**src/rtl/chess_turn_controller_pkg.sv**
```systemverilog
// Shared definitions for the chess turn controller.
//   - state encodings reported on the state output
//   - winner encodings reported on the winner output
//   - turn-owner encoding kept while the game is paused
//   - default full-move counter width
package chess_turn_controller_pkg;

   localparam int unsigned STATE_W    = 3;
   localparam int unsigned WIN_W      = 2;
   localparam int unsigned MOVE_W_DEF = 10;

   // Codes 5..7 are never produced and fall back to IDLE.
   typedef enum logic [STATE_W-1:0] {
      ST_IDLE   = 3'd0,
      ST_P1     = 3'd1,
      ST_P2     = 3'd2,
      ST_PAUSED = 3'd3,
      ST_OVER   = 3'd4
   } state_e;

   typedef enum logic [WIN_W-1:0] {
      WIN_NONE = 2'b00,
      WIN_P1   = 2'b01,
      WIN_P2   = 2'b10
   } winner_e;

   // Whose turn resumes when a pause is released.
   typedef enum logic {
      TURN_P1 = 1'b0,
      TURN_P2 = 1'b1
   } turn_e;

endpackage : chess_turn_controller_pkg

```
**src/rtl/chess_turn_controller_if.sv**
```systemverilog
// Control/status bundle between the game front panel / clock datapath and
// the turn controller.
//   master : drives start, pause, move buttons and time-expired flags,
//            observes run enables, increment pulses and game status.
//   slave  : the turn controller itself.
interface chess_turn_controller_if
   import chess_turn_controller_pkg::*;
#(
   parameter int unsigned MOVE_W = MOVE_W_DEF
);

   // Panel / datapath to controller
   logic                start;
   logic                pause;
   logic                player1_move;
   logic                player2_move;
   logic                player1_flag;
   logic                player2_flag;

   // Controller to datapath / panel
   logic                player1_run;
   logic                player2_run;
   logic                player1_add_time;
   logic                player2_add_time;
   logic                game_over;
   logic [WIN_W-1:0]    winner;
   logic [MOVE_W-1:0]   move_count;
   logic [STATE_W-1:0]  state;

   modport master (
      output start, pause, player1_move, player2_move, player1_flag, player2_flag,
      input  player1_run, player2_run, player1_add_time, player2_add_time,
             game_over, winner, move_count, state
   );

   modport slave (
      input  start, pause, player1_move, player2_move, player1_flag, player2_flag,
      output player1_run, player2_run, player1_add_time, player2_add_time,
             game_over, winner, move_count, state
   );

endinterface : chess_turn_controller_if

```
**src/rtl/chess_turn_controller_edge_detect.sv**
```systemverilog
// Rising-edge detector for a level input synchronous to clk.
//   clk     : system clock
//   rst_n   : asynchronous active-low reset
//   d_i     : level input
//   pulse_c : combinational one-cycle pulse on a 0->1 transition of d_i
// The first clock after reset only captures d_i, so a level already high
// when reset is released is not mistaken for a fresh edge.
module chess_turn_controller_edge_detect (
   input  logic clk,
   input  logic rst_n,
   input  logic d_i,
   output logic pulse_c
);

   logic prev_q;
   logic primed_q;

   // Previous-value register plus a flag that is set after the first sample.
   always_ff @(posedge clk or negedge rst_n) begin
      if (!rst_n) begin
         prev_q   <= 1'b0;
         primed_q <= 1'b0;
      end else begin
         prev_q   <= d_i;
         primed_q <= 1'b1;
      end
   end

   assign pulse_c = d_i & ~prev_q & primed_q;

endmodule : chess_turn_controller_edge_detect

```
**src/rtl/chess_turn_controller.sv**
```systemverilog
// Turn sequencing for a two-player chess clock.
//   clk   : system clock, all state changes on the rising edge
//   reset : asynchronous active-low reset
//   bus   : slave side of chess_turn_controller_if
//           in : start, pause, player1/2_move, player1/2_flag
//           out: player1/2_run, player1/2_add_time, game_over, winner,
//                move_count, state
// Parameters:
//   MOVE_W : full-move counter width (must match the interface MOVE_W)
//   INC_EN : 1 = pulse add_time on each completed move, 0 = never pulse
// Every output is a register updated from the next-state decode, so each
// output moves exactly one clock after the input sample that causes it.
module chess_turn_controller
   import chess_turn_controller_pkg::*;
#(
   parameter int unsigned MOVE_W = MOVE_W_DEF,
   parameter bit          INC_EN = 1'b1
) (
   input  logic                    clk,
   input  logic                    reset,
   chess_turn_controller_if.slave  bus
);

   localparam logic [MOVE_W-1:0] MOVE_MAX = {MOVE_W{1'b1}};

   // Registered state and outputs
   state_e             state_q,    state_d;
   turn_e              saved_q,    saved_d;
   winner_e            winner_q,   winner_d;
   logic [MOVE_W-1:0]  count_q,    count_d;
   logic               run1_q,     run1_d;
   logic               run2_q,     run2_d;
   logic               add1_q,     add1_d;
   logic               add2_q,     add2_d;
   logic               over_q,     over_d;

   // Edge pulses from the button / start inputs
   logic               start_rise_c;
   logic               p1_rise_c;
   logic               p2_rise_c;

   chess_turn_controller_edge_detect u_start_edge (
      .clk     (clk),
      .rst_n   (reset),
      .d_i     (bus.start),
      .pulse_c (start_rise_c)
   );

   chess_turn_controller_edge_detect u_p1_edge (
      .clk     (clk),
      .rst_n   (reset),
      .d_i     (bus.player1_move),
      .pulse_c (p1_rise_c)
   );

   chess_turn_controller_edge_detect u_p2_edge (
      .clk     (clk),
      .rst_n   (reset),
      .d_i     (bus.player2_move),
      .pulse_c (p2_rise_c)
   );

   // Next-state and next-output decode; turn-state priority is
   // start low > own flag > pause > own move edge.
   always_comb begin
      state_d  = state_q;
      saved_d  = saved_q;
      winner_d = winner_q;
      count_d  = count_q;
      add1_d   = 1'b0;
      add2_d   = 1'b0;

      case (state_q)
         ST_IDLE: begin
            if (start_rise_c) begin
               state_d  = ST_P1;
               count_d  = '0;
               winner_d = WIN_NONE;
            end
         end

         ST_P1: begin
            if (!bus.start) begin
               state_d = ST_IDLE;
            end else if (bus.player1_flag) begin
               state_d  = ST_OVER;
               winner_d = WIN_P2;
            end else if (bus.pause) begin
               state_d = ST_PAUSED;
               saved_d = TURN_P1;
            end else if (p1_rise_c) begin
               state_d = ST_P2;
               add1_d  = INC_EN;
            end
         end

         ST_P2: begin
            if (!bus.start) begin
               state_d = ST_IDLE;
            end else if (bus.player2_flag) begin
               state_d  = ST_OVER;
               winner_d = WIN_P1;
            end else if (bus.pause) begin
               state_d = ST_PAUSED;
               saved_d = TURN_P2;
            end else if (p2_rise_c) begin
               state_d = ST_P1;
               add2_d  = INC_EN;
               // A completed full move, held at the counter ceiling.
               if (count_q != MOVE_MAX) begin
                  count_d = count_q + MOVE_W'(1);
               end
            end
         end

         ST_PAUSED: begin
            // Button edges are still tracked by the detectors but not acted on.
            if (!bus.start) begin
               state_d = ST_IDLE;
            end else if (!bus.pause) begin
               state_d = (saved_q == TURN_P2) ? ST_P2 : ST_P1;
            end
         end

         ST_OVER: begin
            if (!bus.start) begin
               state_d = ST_IDLE;
            end
         end

         default: begin
            state_d = ST_IDLE;
         end
      endcase

      run1_d = (state_d == ST_P1);
      run2_d = (state_d == ST_P2);
      over_d = (state_d == ST_OVER);
   end

   // State and output registers
   always_ff @(posedge clk or negedge reset) begin
      if (!reset) begin
         state_q  <= ST_IDLE;
         saved_q  <= TURN_P1;
         winner_q <= WIN_NONE;
         count_q  <= '0;
         run1_q   <= 1'b0;
         run2_q   <= 1'b0;
         add1_q   <= 1'b0;
         add2_q   <= 1'b0;
         over_q   <= 1'b0;
      end else begin
         state_q  <= state_d;
         saved_q  <= saved_d;
         winner_q <= winner_d;
         count_q  <= count_d;
         run1_q   <= run1_d;
         run2_q   <= run2_d;
         add1_q   <= add1_d;
         add2_q   <= add2_d;
         over_q   <= over_d;
      end
   end

   assign bus.player1_run      = run1_q;
   assign bus.player2_run      = run2_q;
   assign bus.player1_add_time = add1_q;
   assign bus.player2_add_time = add2_q;
   assign bus.game_over        = over_q;
   assign bus.winner           = winner_q;
   assign bus.move_count       = count_q;
   assign bus.state            = state_q;

endmodule : chess_turn_controller
```
**src/flat_wrapper.sv**
```systemverilog
// flat-port wrapper written by rule: the top's interface ports become plain ports
module chess_turn_controller_flat import chess_turn_controller_pkg::*;
#(
   parameter int unsigned MOVE_W = MOVE_W_DEF,
   parameter bit          INC_EN = 1'b1
)
  (clk, reset, bus_start, bus_pause, bus_player1_move, bus_player2_move, bus_player1_flag, bus_player2_flag, bus_player1_run, bus_player2_run, bus_player1_add_time, bus_player2_add_time, bus_game_over, bus_winner, bus_move_count, bus_state);
  chess_turn_controller_if #(.MOVE_W(MOVE_W)) bus_i ();
  input  logic clk;
  input  logic reset;
  input wire logic [$bits(bus_i.start)-1:0] bus_start;
  input wire logic [$bits(bus_i.pause)-1:0] bus_pause;
  input wire logic [$bits(bus_i.player1_move)-1:0] bus_player1_move;
  input wire logic [$bits(bus_i.player2_move)-1:0] bus_player2_move;
  input wire logic [$bits(bus_i.player1_flag)-1:0] bus_player1_flag;
  input wire logic [$bits(bus_i.player2_flag)-1:0] bus_player2_flag;
  output wire logic [$bits(bus_i.player1_run)-1:0] bus_player1_run;
  output wire logic [$bits(bus_i.player2_run)-1:0] bus_player2_run;
  output wire logic [$bits(bus_i.player1_add_time)-1:0] bus_player1_add_time;
  output wire logic [$bits(bus_i.player2_add_time)-1:0] bus_player2_add_time;
  output wire logic [$bits(bus_i.game_over)-1:0] bus_game_over;
  output wire logic [$bits(bus_i.winner)-1:0] bus_winner;
  output wire logic [$bits(bus_i.move_count)-1:0] bus_move_count;
  output wire logic [$bits(bus_i.state)-1:0] bus_state;
  assign bus_i.start = bus_start;
  assign bus_i.pause = bus_pause;
  assign bus_i.player1_move = bus_player1_move;
  assign bus_i.player2_move = bus_player2_move;
  assign bus_i.player1_flag = bus_player1_flag;
  assign bus_i.player2_flag = bus_player2_flag;
  assign bus_player1_run = bus_i.player1_run;
  assign bus_player2_run = bus_i.player2_run;
  assign bus_player1_add_time = bus_i.player1_add_time;
  assign bus_player2_add_time = bus_i.player2_add_time;
  assign bus_game_over = bus_i.game_over;
  assign bus_winner = bus_i.winner;
  assign bus_move_count = bus_i.move_count;
  assign bus_state = bus_i.state;
  chess_turn_controller #(.MOVE_W(MOVE_W), .INC_EN(INC_EN)) u_core (.clk(clk), .reset(reset), .bus(bus_i));
endmodule
```
**config.mk**
```make
export PLATFORM = asap7
export DESIGN_NAME = chess_turn_controller_flat
export DESIGN_NICKNAME = d
export VERILOG_FILES = /design/src/rtl/chess_turn_controller_pkg.sv /design/src/rtl/chess_turn_controller_if.sv /design/src/rtl/chess_turn_controller_edge_detect.sv /design/src/rtl/chess_turn_controller.sv /design/src/flat_wrapper.sv
export SDC_FILE = /design/constraint.sdc
export NUM_CORES = 1
export LEC_CHECK = 0
export BUFFER_PORTS_ARGS = -buffer_cell BUFx2_ASAP7_75t_R
export CORE_ASPECT_RATIO = 0.5
export CORE_MARGIN = 1.2
export CORE_UTILIZATION = 60
export CORNER = TC
export CTS_CLUSTER_DIAMETER = 8
export DETAILED_ROUTE_END_ITERATION = 8
export PLACE_DENSITY = 0.95
export SLEW_MARGIN = 20
export SYNTH_ARGS = -nofsm -noshare
export SYNTH_HDL_FRONTEND = slang
export SYNTH_HIERARCHICAL = 1
export SYNTH_MINIMUM_KEEP_SIZE = 0
export SYNTH_SLANG_ARGS = --single-unit
```
**constraint.sdc**
```tcl
# times in ps, capacitances in fF
create_clock -name clk -period 420 [get_ports clk]
set_clock_uncertainty 10 [all_clocks]
set_input_delay 21 -clock clk [delete_from_list [all_inputs] [get_ports clk]]
set_output_delay 21 -clock clk [all_outputs]
set_load 5 [all_outputs]
```
==> results of run 1 <==
-- synthesized netlist by cell type (all sizes together) --
cell type  number  share of area, %
OA211           2               1.1
OAI21           3               1.7
AO22            5               3.4
AO32            2               1.1
AO21           10               4.2
NAND2           4               1.7
TIEHI           4              0.84
AND5            2               1.1
DFFASRHQN      26                47
NAND3           2               1.5
OR5             1              0.56
BUF             5               2.2
OR2             3               1.3
NOR2            9               3.8
AND2           11               5.2
AND3            9               4.0
OR4             2              0.98
AOI22           2               1.4
AND4            4               2.0
OR3             4               1.7
AOI21           3               1.7
OA22            1              0.70
INV            27               6.1
AO221           1              0.77
OA21            8               3.9
-- worst paths after layout --
| kind | to | slack, ps | cells past startpoint |
|---|---|---|---|
| setup / recovery | u_core/bus.move_count[7] | 110 | 5 |
| hold / removal | u_core/u_p1_edge/primed_q | -0.5 | 3 |
| setup reg to reg | u_core/bus.move_count[7] | 110 | 5 |
| hold reg to reg | u_core/bus.winner[0] | 47 | 1 |
| max in group asynchronous | u_core/bus.move_count[2] | 371 | 3 |
| min in group clk | u_core/bus.player1_add_time | 0.4 | 3 |
-- state kept, by name, summed over array words and instances, names as in the netlist --
| signal | count |
|---|---|
| u_core/bus.move_count | 10 |
| u_core/bus.state | 2 |
| u_core/bus.winner | 2 |
| u_core/bus.game_over | 1 |
| u_core/bus.player1_add_time | 1 |
| u_core/bus.player1_run | 1 |
| u_core/bus.player2_add_time | 1 |
| u_core/bus.player2_run | 1 |
| u_core/saved_q | 1 |
| u_core/u_p1_edge/prev_q | 1 |
| u_core/u_p1_edge/primed_q | 1 |
| u_core/u_p2_edge/prev_q | 1 |
| u_core/u_p2_edge/primed_q | 1 |
| u_core/u_start_edge/prev_q | 1 |
| u_core/u_start_edge/primed_q | 1 |
-- cell type report --
type,instances,area (um2)
inverters,27,1.28
well taps,28,0.816
multi-input cells,88,9.13
fillers,141,5.57
flip-flops and latches,26,9.86
clock buffers,4,0.394
tie cells,29,1.27
repair buffers,40,2.92
-- per-layer routing --
| metal | vias to the layer above | track usage (%) |
|---|---|---|
| M1 | 601 | - |
| M4 | 18 | 2.80 |
| M3 | 155 | 17.1 |
| M2 | 882 | 17.4 |
| M7 | - | 0 |
| M6 | 0 | 0 |
| M5 | 0 | 1.43 |
-- kinds of logic after synthesis --
kind of cell / Yosys count / synth area share (%)
other cells: 4 / 0.837
compound gates: 37 / 19.9
flops: 26 / 47.1
simple gates: 51 / 23.7
buf+inv: 32 / 8.37
-- stage by stage --
stage          utilization (%)  cell area, um2  std cells  power [mW]  hold WS (ps)
2_1_floorplan                -            22.0        175      0.0787         -10.2
3_3_place_gp              77.9            24.3        225      0.0849          17.9
3_5_place_dp              77.9            24.3        225      0.0855          18.0
4_1_cts                   82.2            25.7        242       0.123         0.606
5_1_grt                   82.2            25.7        242       0.127          1.35
6_report                  82.2            25.7        242       0.124        -0.515
-- worst max-delay path, cell delays in order, from the launching register on --
cell and delay, ps:
DFFASRHQNx1 89, AND2x4 38, AND2x4 27, AO221x2 53
NOR2x1 40, AO32x1 34
-- power by group through the flow --
stage / Combinational (mW) / Clock (mW) / Sequential, mW
floorplan: 0.0213 / 0 / 0.0574
global placement: 0.0274 / 0 / 0.0576
detailed placement: 0.0277 / 0 / 0.0577
CTS: 0.0298 / 0.0370 / 0.0559
global route: 0.0315 / 0.0390 / 0.0562
finish: 0.0302 / 0.0375 / 0.0559
==> run metrics, run 1 <==
CTS tree done; Power Dens Cells approximately 4800 nW/um2; clk sinks 26; Die Height ~6.6 um; highest routed layer M5; RePlAce Congestion between 0.5 and 0.6; Critical Path Start Type register; distinct cell type count of the synthesized netlist 33; Rel. slew slack about 65%; Period minus WS final around 310 ps; vias in the first global route ~1500; Tcrit/Tclk final between 70% and 80%; Psw between 0.04 and 0.05 mW; Slew @ Worst Pin approximately 110 ps; failing checks hold timing; dpl hpwl 310 um; Crit Path Max Fanout 11; number of H-tree levels 1; clock power share a little under a third; peak supply drop about 1.7 mV; Sw Share 35.4%; synthesis warning total 36; Area Growth Syn to Fin 22.7%; post-CTS setup buffers 0; Die W ~11 um; Cell Rows 14; Num CTS Buffers 3; Ports 28; CTS clk-pin slew, worst paths ~45 ps; diode count 0; Initial Util 66.9%; hold buffer count at cts 13; final net count ~220; hold slack -0.515 ps; Setup CP Type register to register; Setup WS pre-CTS about 120 ps; status finished with violations; Skew-Pair Late Insertion Delay about 52 ps; total vias in the final route 1656; Routed WL roughly 430 um; root buf cell BUFx2; Syn Inst Count 150; die area between 70 and 80 um2; leak pwr about 20 nW; Crit path required time between 400 and 500 ps; most common cell after layout, fill and taps aside BUFx2; port buffer count 27; most frequent cells in the layout BUFx2 (43), TIEHIx1 (29), DFFASRHQNx1 (26), INVx1 (21), AO21x1 (10); synthesized area per cell 0.139 um2; Syn Std Cell Area about 21 um2; RSZ-0062 raised after global routing false; Via density a little under 7; cell internal pwr roughly 0.080 mW; M4 Wirelength 62 um; final setup vio count 0; Critical Path End Type register; average wire per standard cell about 1.8 um; CTS resizes 0; Pre-Repair DR Iteration Count 3; residual DRC count 0; CP startpoint u_core/bus.state[0]; Clock Path Buffers 2; Final ANT Viol Nets 0; CP arrival between 300 and 400 ps; largest net degree at the start of global routing 27; Logic pwr share 24.4%; Yosys reg bits 26; Setup TNS Final 0 ps; Seq/Total Area, Yosys a little under half; core box area ~31 um2; DRT M2 WL about 140 um; final setup margin roughly 110 ps; M3 wire len ~220 um; share of cells above drive strength 1 a little under 40%; fmax approximately 3200 MHz; Hold Crit Class input pin to asynchronous set/reset pin; Congestion Overflow GR 0; r2r startpoint u_core/bus.state[0]; final slew viol count 0; Total GRT Usage roughly 8%; DR iter-0 viols between 80 and 90; MaxCap Viol Count 0; first-pass GRT wire length roughly 710 um; Final Hold Violating Endpoints 5; sequential fraction of design power 45.3%
Power figures use the tool's default switching activity.
==> run 2: changes to the inputs <==
--- a/config.mk
+++ b/config.mk
@@ -8,11 +8,11 @@
 export BUFFER_PORTS_ARGS = -buffer_cell BUFx2_ASAP7_75t_R
 export CORE_ASPECT_RATIO = 0.5
 export CORE_MARGIN = 1.2
-export CORE_UTILIZATION = 60
+export CORE_UTILIZATION = 56
 export CORNER = TC
 export CTS_CLUSTER_DIAMETER = 8
 export DETAILED_ROUTE_END_ITERATION = 8
-export PLACE_DENSITY = 0.95
+export PLACE_DENSITY = 0.93
 export SLEW_MARGIN = 20
 export SYNTH_ARGS = -nofsm -noshare
 export SYNTH_HDL_FRONTEND = slang
==> constraint.sdc (replaced) <==
# times in ps, capacitances in fF
create_clock -name clk -period 320 [get_ports clk]
set_clock_uncertainty 10 [all_clocks]
set_input_delay 16 -clock clk [delete_from_list [all_inputs] [get_ports clk]]
set_output_delay 16 -clock clk [all_outputs]
set_load 5 [all_outputs]
==> run 2 against run 1 <==
The flow now finishes without violations. First-iteration DRC count fell by 52%. Via count is 0.12% lower. Critical path type unchanged. Die area up 5.0%. Cell count is 4.1% higher.
==> run metrics, run 2 (synthesized netlist as in run 1, its figures left out) <==
status complete, no violations; Skew-Pair Late Insertion Delay roughly 53 ps; total vias in the final route ~1700; fmax 3360 MHz; residual DRC count 0; Period minus WS final between 200 and 300 ps; Critical Path End Type register; Area Growth Syn to Fin 25.5%; Crit Reg-Reg Endpoint u_core/bus.move_count[7]; DR iter-0 viols roughly 40; Initial Util 60.1%; core box area 34.8 um2; Largest stage delay, worst path around 93 ps; hold slack 6.92 ps; average wire per standard cell approximately 1.7 um; Crit Path Max Fanout 11; Rel. slew slack between 60% and 70%; dpl hpwl about 310 um; Setup TNS Final 0 ps; CTS tree done; clk sinks 26; Slew @ Worst Pin between 100 and 150 ps; MaxCap Viol Count 0; peak supply drop 2.39 mV; CP arrival about 320 ps; port buffer count 27; final setup vio count 0; largest net degree at the start of global routing 27; number of H-tree levels 1; delay-heaviest family, CP flip-flops; Total GRT Usage 7.58%; Critical Path Start Type register; RSZ-0062 raised after global routing false; RePlAce Congestion ~0.53; # fillers between 150 and 200; Crit path required time 346 ps; Hold Crit Endpoint u_core/bus.game_over; Power Total between 0.15 and 0.2 mW; Cell Rows 15; Clock Path Buffers 2; Die Height between 6 and 7 um; Via density between 6 and 7; max FFs per register 10; Setup CP Type register to register; CP Cell Sequence INVx3, AND2x4, AO221x2, NOR2x1, AO32x1; die area approximately 74 um2; Final Hold Violating Endpoints 0; Worst R2R Path Depth 5; final slew viol count 0; Final ANT Viol Nets 0; share of cells above drive strength 1 between 40% and 50%; post-route cell area 26.2 um2; Num CTS Buffers 3; CP max-delay cell DFFASRHQNx1; first-pass GRT wire length between 700 and 800 um; most common cell after layout, fill and taps aside BUFx2; Congestion Overflow GR 0; Setup WS pre-CTS 32.4 ps; Buf+Inv Stages, Crit Path 1; Routed WL roughly 440 um; Tcrit/Tclk final around 93%; vias in the first global route approximately 1600; Worst Hold Depth 4; Pre-Repair DR Iteration Count 3; most frequent cells in the layout BUFx2 (49), TIEHIx1 (29), DFFASRHQNx1 (26), INVx1 (21), AO21x1 (10); R2R Setup Slk 23 ps; r2r startpoint u_core/bus.state[1]; hold_sp bus_player2_flag; Ports 28; Power Dens Cells between 5000 and 6000 nW/um2; Hold Crit Class input pin to register; diode count 0; area post-placement approximately 25 um2; final setup margin 22.6 ps; Die W 11.0 um; root buf cell BUFx2; CTS clk-pin slew, worst paths 46 ps; final net count roughly 230; leak pwr roughly 20 nW
==> run 2: cell types whose count changed in the layout (fill, tap and decap cells not counted) <==
cell,delta
BUFx8,-1
BUFx3,+2
INVx3,+1
BUFx2,+6
==> run 2: repair_timing <==
item / in CTS / in global routing
setup buffers: 0 / 0
hold buffers: 19 / 0
endpoints found under the hold margin: 33 / 0
gates resized for setup: 0 / 0
==> run 2: worst max path at each step <==
stage | start | end | slack [ps] | cells after the start
after detailed placement | u_core/bus.state[1] | u_core/bus.move_count[7] | 32 | 5
after global placement | u_core/bus.state[1] | u_core/bus.move_count[7] | 40 | 5
after floorplan | u_core/bus.state[1] | u_core/bus.move_count[9] | 44 | 6
final | u_core/bus.state[1] | u_core/bus.move_count[7] | 23 | 5
after global routing | u_core/bus.state[1] | u_core/bus.move_count[7] | 12 | 5
after CTS | u_core/bus.state[1] | u_core/bus.move_count[7] | 24 | 5
==> run 2: power breakdown <==
part | total [mW] | internal, mW | leakage (nW) | switching [mW]
combinational | 0.0418 | 0.0169 | 16.0 | 0.0249
sequential | 0.0729 | 0.0690 | 4.03 | 0.00393
clock | 0.0415 | 0.0111 | 0.281 | 0.0303
total | 0.156 | 0.0970 | 20.3 | 0.0591
==> run 2: through the flow <==
step	cells	util, %
final	252	75.4
after global routing	252	75.4
after CTS	252	75.4
after detailed placement	229	70.6
after global placement	229	70.6
after floorplan	175	-
==> run 2: layout make-up <==
cell class | count | area (um2) | area share (%)
repair buffers | 48 | 3.53 | 13.5
clock inverters | 1 | 0.0729 | 0.278
tie cells | 29 | 1.27 | 4.84
inverters | 27 | 1.28 | 4.89
flip-flops and latches | 26 | 9.86 | 37.6
clock buffers | 3 | 0.219 | 0.834
multi-input cells | 88 | 9.13 | 34.8
well taps | 30 | 0.875 | 3.34
==> run 2: worst register-to-register path, stage delays in order (launching register included) <==
cell         delay (ps)
DFFASRHQNx1          93
INVx3                21
AND2x4               32
AO221x2              53
NOR2x1               40
AO32x1               34
==> run 2: per-layer routing <==
metal,routed length (um),share of wire [%],vias to the layer above,GRT usage (%)
M1,-,-,617,-
M2,142,33,895,15.8
M3,228,52,121,16.9
M4,50,11,21,2.59
M5,14,3.2,0,1.33
M6,0,0,0,0
M7,0,0,-,0
